==> config.mk <==
export PLATFORM = ihp-sg13g2
export DESIGN_NAME = serial_word_scanner_flat
export DESIGN_NICKNAME = d
export VERILOG_FILES = /design/src/rtl/serial_word_scanner_if.sv /design/src/rtl/serial_word_scanner.sv /design/src/flat_wrapper.sv
export SDC_FILE = /design/constraint.sdc
export NUM_CORES = 1
export LEC_CHECK = 0
export ABC_AREA = 0
export BUFFER_PORTS_ARGS = -buffer_cell sg13g2_buf_2
export CAP_MARGIN = 20
export CORE_AREA = 20 20 83 86
export DETAILED_ROUTE_END_ITERATION = 16
export DIE_AREA = 0 0 103 106
export PLACE_DENSITY = 0.58
export SLEW_MARGIN = 10
export SYNTH_ARGS = -nofsm -noshare
export SYNTH_HDL_FRONTEND = slang
export SYNTH_SLANG_ARGS = --single-unit
==> constraint.sdc <==
create_clock -name clk -period 2.6 [get_ports clk]
set_input_delay 0.13 -clock clk [delete_from_list [all_inputs] [get_ports clk]]
set_output_delay 0.13 -clock clk [all_outputs]
set_load 0.005 [all_outputs]
==> src/rtl/serial_word_scanner_if.sv <==
// rtl/serial_word_scanner_if.sv - word-in / bit-out handshake bundle for the serial word scanner
interface serial_word_scanner_if;
    logic       in_valid;
    logic       in_ready;
    logic [7:0] in_data;
    logic       out_valid;
    logic       out_ready;
    logic       out_bit;
    logic       out_last;
    logic [2:0] sel;
    logic       busy;

    modport master (
        output in_valid, in_data, out_ready,
        input  in_ready, out_valid, out_bit, out_last, sel, busy
    );

    modport slave (
        input  in_valid, in_data, out_ready,
        output in_ready, out_valid, out_bit, out_last, sel, busy
    );
endinterface

==> src/rtl/serial_word_scanner.sv <==
// rtl/serial_word_scanner.sv - holds an 8-bit word and scans it out one selected bit per beat
module serial_word_scanner #(
    parameter bit MSB_FIRST = 1'b0
) (
    input  logic                  clk,
    input  logic                  reset,
    serial_word_scanner_if.slave  sws
);
    typedef enum logic {
        IDLE,
        SHIFT
    } state_t;

    localparam logic [2:0] IDX_START = MSB_FIRST ? 3'd7 : 3'd0;

    state_t     state, state_nx;
    logic [7:0] held_word, held_word_nx;
    logic [2:0] idx, idx_nx;
    logic [2:0] cnt, cnt_nx;
    logic       last;
    logic       accept;
    logic       xfer;

    always_ff @(posedge clk) begin
        if (reset) begin
            state     <= IDLE;
            held_word <= 8'd0;
            idx       <= 3'd0;
            cnt       <= 3'd0;
        end else begin
            state     <= state_nx;
            held_word <= held_word_nx;
            idx       <= idx_nx;
            cnt       <= cnt_nx;
        end
    end

    always_comb begin
        state_nx      = state;
        held_word_nx  = held_word;
        idx_nx        = idx;
        cnt_nx        = cnt;
        sws.out_valid = 1'b0;
        sws.busy      = 1'b0;
        sws.sel       = 3'd0;
        sws.out_bit   = 1'b0;
        sws.out_last  = 1'b0;
        last          = 1'b0;

        if (state == SHIFT) begin
            last          = (cnt == 3'd7);
            sws.out_valid = !reset;
            sws.busy      = 1'b1;
            sws.sel       = idx;
            sws.out_bit   = held_word[idx];
            sws.out_last  = last;
        end

        // Accepting on the last-beat edge is what makes back-to-back words bubble-free.
        sws.in_ready = !reset && ((state == IDLE) || (last && sws.out_ready));
        accept       = sws.in_valid && sws.in_ready;
        xfer         = sws.out_valid && sws.out_ready;

        if (accept) begin
            held_word_nx = sws.in_data;
            cnt_nx       = 3'd0;
            idx_nx       = IDX_START;
            state_nx     = SHIFT;
        end else if (xfer) begin
            if (last) begin
                state_nx = IDLE;
            end else begin
                cnt_nx = cnt + 3'd1;
                idx_nx = MSB_FIRST ? (idx - 3'd1) : (idx + 3'd1);
            end
        end
    end
endmodule
==> src/flat_wrapper.sv <==
// flat-port wrapper written by rule: the top's interface ports become plain ports
module serial_word_scanner_flat 
#(
    parameter bit MSB_FIRST = 1'b0
)
  (clk, reset, sws_in_valid, sws_in_data, sws_out_ready, sws_in_ready, sws_out_valid, sws_out_bit, sws_out_last, sws_sel, sws_busy);
  serial_word_scanner_if sws_i ();
  input  logic clk;
  input  logic reset;
  input wire logic [$bits(sws_i.in_valid)-1:0] sws_in_valid;
  input wire logic [$bits(sws_i.in_data)-1:0] sws_in_data;
  input wire logic [$bits(sws_i.out_ready)-1:0] sws_out_ready;
  output wire logic [$bits(sws_i.in_ready)-1:0] sws_in_ready;
  output wire logic [$bits(sws_i.out_valid)-1:0] sws_out_valid;
  output wire logic [$bits(sws_i.out_bit)-1:0] sws_out_bit;
  output wire logic [$bits(sws_i.out_last)-1:0] sws_out_last;
  output wire logic [$bits(sws_i.sel)-1:0] sws_sel;
  output wire logic [$bits(sws_i.busy)-1:0] sws_busy;
  assign sws_i.in_valid = sws_in_valid;
  assign sws_i.in_data = sws_in_data;
  assign sws_i.out_ready = sws_out_ready;
  assign sws_in_ready = sws_i.in_ready;
  assign sws_out_valid = sws_i.out_valid;
  assign sws_out_bit = sws_i.out_bit;
  assign sws_out_last = sws_i.out_last;
  assign sws_sel = sws_i.sel;
  assign sws_busy = sws_i.busy;
  serial_word_scanner #(.MSB_FIRST(MSB_FIRST)) u_core (.clk(clk), .reset(reset), .sws(sws_i));
endmodule
==> results of run 1 <==
-- cells in the final DEF, fill, tap and decap left out --
cell type / instances
a21o_1: 3
nand4_1: 1
nand2b_2: 1
a21oi_1: 14
nor3_1: 1
nand2b_1: 1
and4_1: 1
nand2_1: 17
buf_1: 3
nand3_1: 4
nor2b_1: 1
tiehi: 15
buf_2: 24
inv_1: 5
xor2_1: 2
and2_1: 3
dfrbpq_1: 15
a21oi_2: 1
nor2b_2: 1
nor2_1: 7
a22oi_1: 1
mux4_1: 2
xnor2_1: 1
-- per-stage QoR --
stage	instance area, sq um	utilization	setup slack (ns)
after global placement	1690	0.447	1.54
final	1740	0.461	1.51
after global routing	1740	0.461	1.39
after detailed placement	1690	0.447	1.53
after floorplan	1540	-	1.71
after CTS	1740	0.461	1.52
-- cell families (layout without fill, tap and decap cells) --
logic type,after synthesis,in the layout,synth area share
simple gates,38,38,0.221
mux,2,2,0.0530
compound gates,19,19,0.133
other cells,1,15,0.00505
buf+inv,7,32,0.0467
flops,15,15,0.511
xor+xnor,3,3,0.0303
-- cells in the mapped netlist --
library cell / instances
nand2b_1: 1
nand3_1: 4
nor2b_2: 1
buf_1: 1
xor2_1: 2
tiehi: 1
mux4_1: 2
a21oi_1: 14
and4_1: 1
a21o_1: 3
buf_4: 1
nand4_1: 1
nor3_1: 1
xnor2_1: 1
nor2_1: 7
and2_1: 3
nor2b_1: 1
dfrbpq_1: 15
inv_1: 4
buf_8: 1
nand2b_2: 1
a22oi_1: 1
a21oi_2: 1
nand2_1: 17
-- area by class of cell --
class,count,area (sq um),area share
Clock buffer,5,45.4,0.0261
Clock inverter,1,5.44,0.00313
Inverter,4,21.8,0.0125
Multi-Input combinational cell,62,628,0.361
Sequential cell,15,735,0.423
Tie cell,15,109,0.0626
Timing Repair Buffer,22,194,0.112
-- flip-flops by register name, summed over array words and instances, names as in the netlist --
register	cells
u_core.idx	3
u_core.held_word	8
u_core.cnt	3
u_core.state	1
-- power by group through the flow --
stage	clock network, mW	logic [mW]	registers, mW
global route	0.103	0.0387	0.325
global placement	0	0.0337	0.330
floorplan	0	0.0233	0.329
detailed placement	0	0.0338	0.330
finish	0.0890	0.0337	0.325
CTS	0.0933	0.0340	0.325
-- worst max-delay path: cells and delay by family, from the launching register on --
family                 cells  cell delay (ns)
DFF                        1             0.23
AOI/OAI and AO/OA          2             0.26
buffers and inverters      1             0.15
and+or+nand+nor            2             0.33
-- per-layer routing --
metal | vias to the layer above | track usage | share of wire
Metal1 | 361 | - | -
Metal2 | 268 | 0.0924 | 0.52
Metal3 | 0 | 0.0602 | 0.48
Metal4 | 0 | 0 | 0
Metal5 | - | 0 | 0
-- worst max-delay path by stage --
stage / start / endpoint / slack (ns) / cells after the start
6_report: u_core.cnt[0] / u_core.held_word[6] / 1.51 / 5
3_5_place_dp: u_core.cnt[1] / u_core.held_word[2] / 1.53 / 5
5_1_grt: u_core.cnt[0] / u_core.held_word[5] / 1.39 / 5
3_3_place_gp: u_core.cnt[1] / u_core.held_word[7] / 1.54 / 5
2_1_floorplan: u_core.state / u_core.idx[2] / 1.71 / 5
4_1_cts: u_core.cnt[0] / u_core.held_word[2] / 1.52 / 5
==> impl_metrics.toml, run 1 <==
[global_routing]
grt_pass1_vias = 688
overflow = 0
grt_use_total = 0.0370
antenna_found_initial = 0
grt_pass1_wl_mm = 4.20
grt_max_degree = 9

[cts]
htree_levels = 2
cts_sinks = 15
cts-resized-gates = 0
cts_buffer_depth = 2
clkTransAtPathRegs_ns = 0.05
cts_made_buffers = 5
ctsHoldBuffers = 0
postCtsSetupBuffers = 0
cts_root_buf = "buf_2"
cts_tree = "done"
clkLatencyLatePin_ns = 0.18

[timing]
finalSetupViolCount = 0
worst_slew_pin_slew_ns = 0.251
fin_skew_ns = 0.00734
maxSlewViolCount = 0
hold_violations = 0
fanout_violations = 0
period_needed_ns = 1.09
hold_slack_ns = 0.115
timing.final.crit_share = 0.418
finalSetupTns_ns = 0
rsz0062_at_grt = "no"
slew_headroom = 0.900
timing.fmax_ghz = 0.921

[worst_hold_path]
holdPathStages = 2
min_to = "u_core.state"
hold_path.class = "in2reg"
min_from = "reset"

[routing]
wl_per_cell_um = 19.9
wl_metal3_mm = 1.18
vias_per_cell = 5.07
drc = 0
wl_metal2_mm = 1.28
wl_metal4_um = 0
routed_wl_mm = 2.46
drt_first_pass_iters = 4
first_iter_violations = 35
vias = 629
ant_nets = 0

[cells_and_area]
area_growth_pct = 21.0
nets = 137
num_antenna_cells = 0
fillers = 245
finalNonFillerCells = 124
drive_gt1_frac = 0.218

[pwr]
p_int_mw = 0.376
swShare = 0.159
combPwrFrac = 0.075
p_sw_mw = 0.0714
leakage_nw = 130
fin_total_pwr_mw = 0.448
clock_power_share = 0.199
ir_worst_vdd_v = 0.00187
seqPwrFrac = 0.726
power_density_nw_per_um2 = 258

[worst_setup_path]
endpoint_kind = "register"
slowest_delay_ns = 0.26
r2r_slack_ns = 1.51
crit_path_max_fanout = 8
worstPathArrival_ns = 1.14
setup.worst_path.class = "reg2reg"
r2r-start = "u_core.cnt[0]"
slowest_stage = "nand4_1"
cp_cell_sequence = "nand4_1 -> a21o_1 -> buf_1 -> nand2_1 -> a21oi_1"
start_kind = "register"
timing.rr.end = "u_core.held_word[6]"
required_ns = 2.65
ff2ff_path_depth = 5

[logic_synthesis]
ys_warn_count = 1
syn_inst = 85
syn_area_per_cell_sq_um = 16.9
synthTopCellsByArea = "dfrbpq_1, a21oi_1, nand2_1"
synth_cell_types = 24
ys_seq_elements = 15
ys_seq_area_frac = 0.511
synth_top_area_cell = "dfrbpq_1"
synth_top_area_share = 0.511
syn_area_sq_um = 1440

[floorplan]
die_w_um = 103
std_cell_rows = 16
tap_cells = 0
die_y_um = 106
initial_core_util = 0.381
ios = 20
die_area_sq_um = 10900
core-area_sq_um = 3770

[run_status]
status = "complete, no violations"

[flow_run]
cap_violations = 0

[placement]
gp_routability_congestion = 0.503
portBuffers = 19
hpwl_mm = 1.98
dp_cells = 118
(Power assumes the default switching activity.)
==> run 2, diff against run 1 <==
Settings changed: PLACE_DENSITY 0.58 to 0.61.
Clock period 2.6 ns to 0.95 ns, I/O delays scaled along.
==> run 2 against run 1 <==
  * Global-route usage rose by 0.14 points
  * Cell area rose by 7.7%
  * Sequential cell count did not move
  * Worst setup slack got worse by 1.5 ns
  * Register-to-register slack got worse by 1.5 ns
  * Non-clock buffer count rose by 13
  * Critical path depth did not move
  * Die area did not move
  * Critical endpoint is now u_core.idx[2]
  * Clock power rose to 2.8 times the previous value
  * Clock skew rose by 0.0018 ns
  * Utilization rose by 3.6 points
  * Via count rose by 13%
==> impl_metrics.toml, run 2 (same netlist as run 1, synthesis figures left out) <==
[run_status]
status = "complete, no violations"

[timing]
hold_violations = 0
maxSlewViolCount = 0
finalSetupViolCount = 0
fanout_violations = 0
setup_ws_ns = 0.0313
finalSetupTns_ns = 0
period_needed_ns = 0.919
timing.final.crit_share = 0.967
rsz0062_at_grt = "yes"
fin_skew_ns = 0.00913
hold_slack_ns = 0.0278
worst_slew_pin_slew_ns = 0.175
slew_headroom = 0.930
timing.fmax_ghz = 1.09

[global_routing]
grt_use_total = 0.0384
grt_pass1_vias = 662
grt_max_degree = 9
grt_pass1_wl_mm = 4.26
overflow = 0
antenna_found_initial = 0

[cts]
cts_root_buf = "buf_2"
ctsHoldBuffers = 0
cts_sinks = 15
cts_buffer_depth = 2
htree_levels = 2
cts_made_buffers = 5
clkLatencyLatePin_ns = 0.18
cts_tree = "done"
clkTransAtPathRegs_ns = 0.05

[worst_hold_path]
hold_path.class = "in2reg"
min_to = "u_core.held_word[3]"
holdPathStages = 3
min_from = "sws_in_data[3]"

[pwr]
clock_power_share = 0.201
p_int_mw = 1.04
combPwrFrac = 0.084
seqPwrFrac = 0.715
p_sw_mw = 0.209
ir_worst_vdd_v = 0.00650
power_density_nw_per_um2 = 666
leakage_nw = 124
swShare = 0.167

[floorplan]
die_y_um = 106
std_cell_rows = 16
tap_cells = 0
die_w_um = 103
die_area_sq_um = 10900
core-area_sq_um = 3770
ios = 20
initial_core_util = 0.381

[routing]
routed_wl_mm = 2.90
ant_nets = 0
drc = 0
wl_metal4_um = 43
first_iter_violations = 60
wl_metal2_mm = 1.70
wl_per_cell_um = 21.1
vias_per_cell = 5.18
wl_metal3_mm = 1.15
drt_first_pass_iters = 4
vias = 709

[cells_and_area]
top_register = "u_core.held_word"
nets = 150
drive_gt1_frac = 0.307
num_antenna_cells = 0
final_cell_mix = "buf_2, nand2_1, tiehi"
area_growth_pct = 30.3
layout_commonest_cell = "buf_2"
reg.largest.list = "u_core.held_word (8), u_core.cnt (3), u_core.idx (3)"
largest_reg_flops = 8

[worst_setup_path]
crit_start = "u_core.cnt[1]"
endpoint_kind = "register"
r2r-start = "u_core.cnt[1]"
start_kind = "register"
required_ns = 1.00
timing.rr.end = "u_core.idx[2]"
ff2ff_path_depth = 5
r2r_slack_ns = 0.03
setup.worst_path.class = "reg2reg"
worstPathArrival_ns = 0.97
crit_path_max_fanout = 4

[placement]
hpwl_mm = 2.18
gp_routability_congestion = 0.488
portBuffers = 19
pre_cts_ws_ns = 0.0361

[flow_run]
cap_violations = 0
[run 2: per-stage QoR]
step	std cells	power (mW)	util	cell area, sq um
finish	137	1.25	0.496	1870
global route	137	1.29	0.496	1870
CTS	130	1.25	0.473	1780
detailed placement	124	0.999	0.459	1730
global placement	124	0.998	0.459	1730
floorplan	99	0.963	-	1540
[run 2: power groups by stage]
| stage | clock (mW) | combinational (mW) | sequential [mW] |
|---|---|---|---|
| 6_report | 0.251 | 0.104 | 0.892 |
| 5_1_grt | 0.283 | 0.117 | 0.892 |
| 4_1_cts | 0.261 | 0.0973 | 0.890 |
| 3_5_place_dp | 0 | 0.0971 | 0.902 |
| 3_3_place_gp | 0 | 0.0964 | 0.902 |
| 2_1_floorplan | 0 | 0.0637 | 0.899 |
[run 2: worst max path at each step]
stage,endpoint,depth (start not counted)
after floorplan,u_core.idx[2],5
after global placement,u_core.idx[2],5
after detailed placement,u_core.held_word[4],4
after CTS,sws_in_ready,4
after global routing,u_core.idx[2],5
final,u_core.idx[2],5
[run 2: cell type report]
type	instances	area, sq um
Fill cell	237	1900
Sequential cell	15	744
Multi-Input combinational cell	62	646
Timing Repair Buffer	35	301
Tie cell	15	109
Clock buffer	5	45.4
Inverter	4	21.8
Clock inverter	1	5.44
[run 2: metal layers]
layer | GRT usage | vias to the layer above | part of all wire
Metal1 | - | 389 | -
Metal2 | 0.109 | 309 | 0.59
Metal3 | 0.0537 | 11 | 0.40
Metal4 | 0 | 0 | 0.015
Metal5 | 0 | - | 0
[run 2: timing repair]
| action | CTS | global route |
|---|---|---|
| setup buffers | 0 | 7 |
| pin swaps | 0 | 4 |
| gates resized for setup | 1 | 13 |
| endpoints found under the setup margin | 1 | 16 |
[run 2: worst max-delay path, stage by stage (launching register included)]
cell and delay, ns:
dfrbpq_1 0.21, buf_2 0.10, nand3_1 0.14, and4_1 0.14
a21o_1 0.13, a21oi_2 0.06
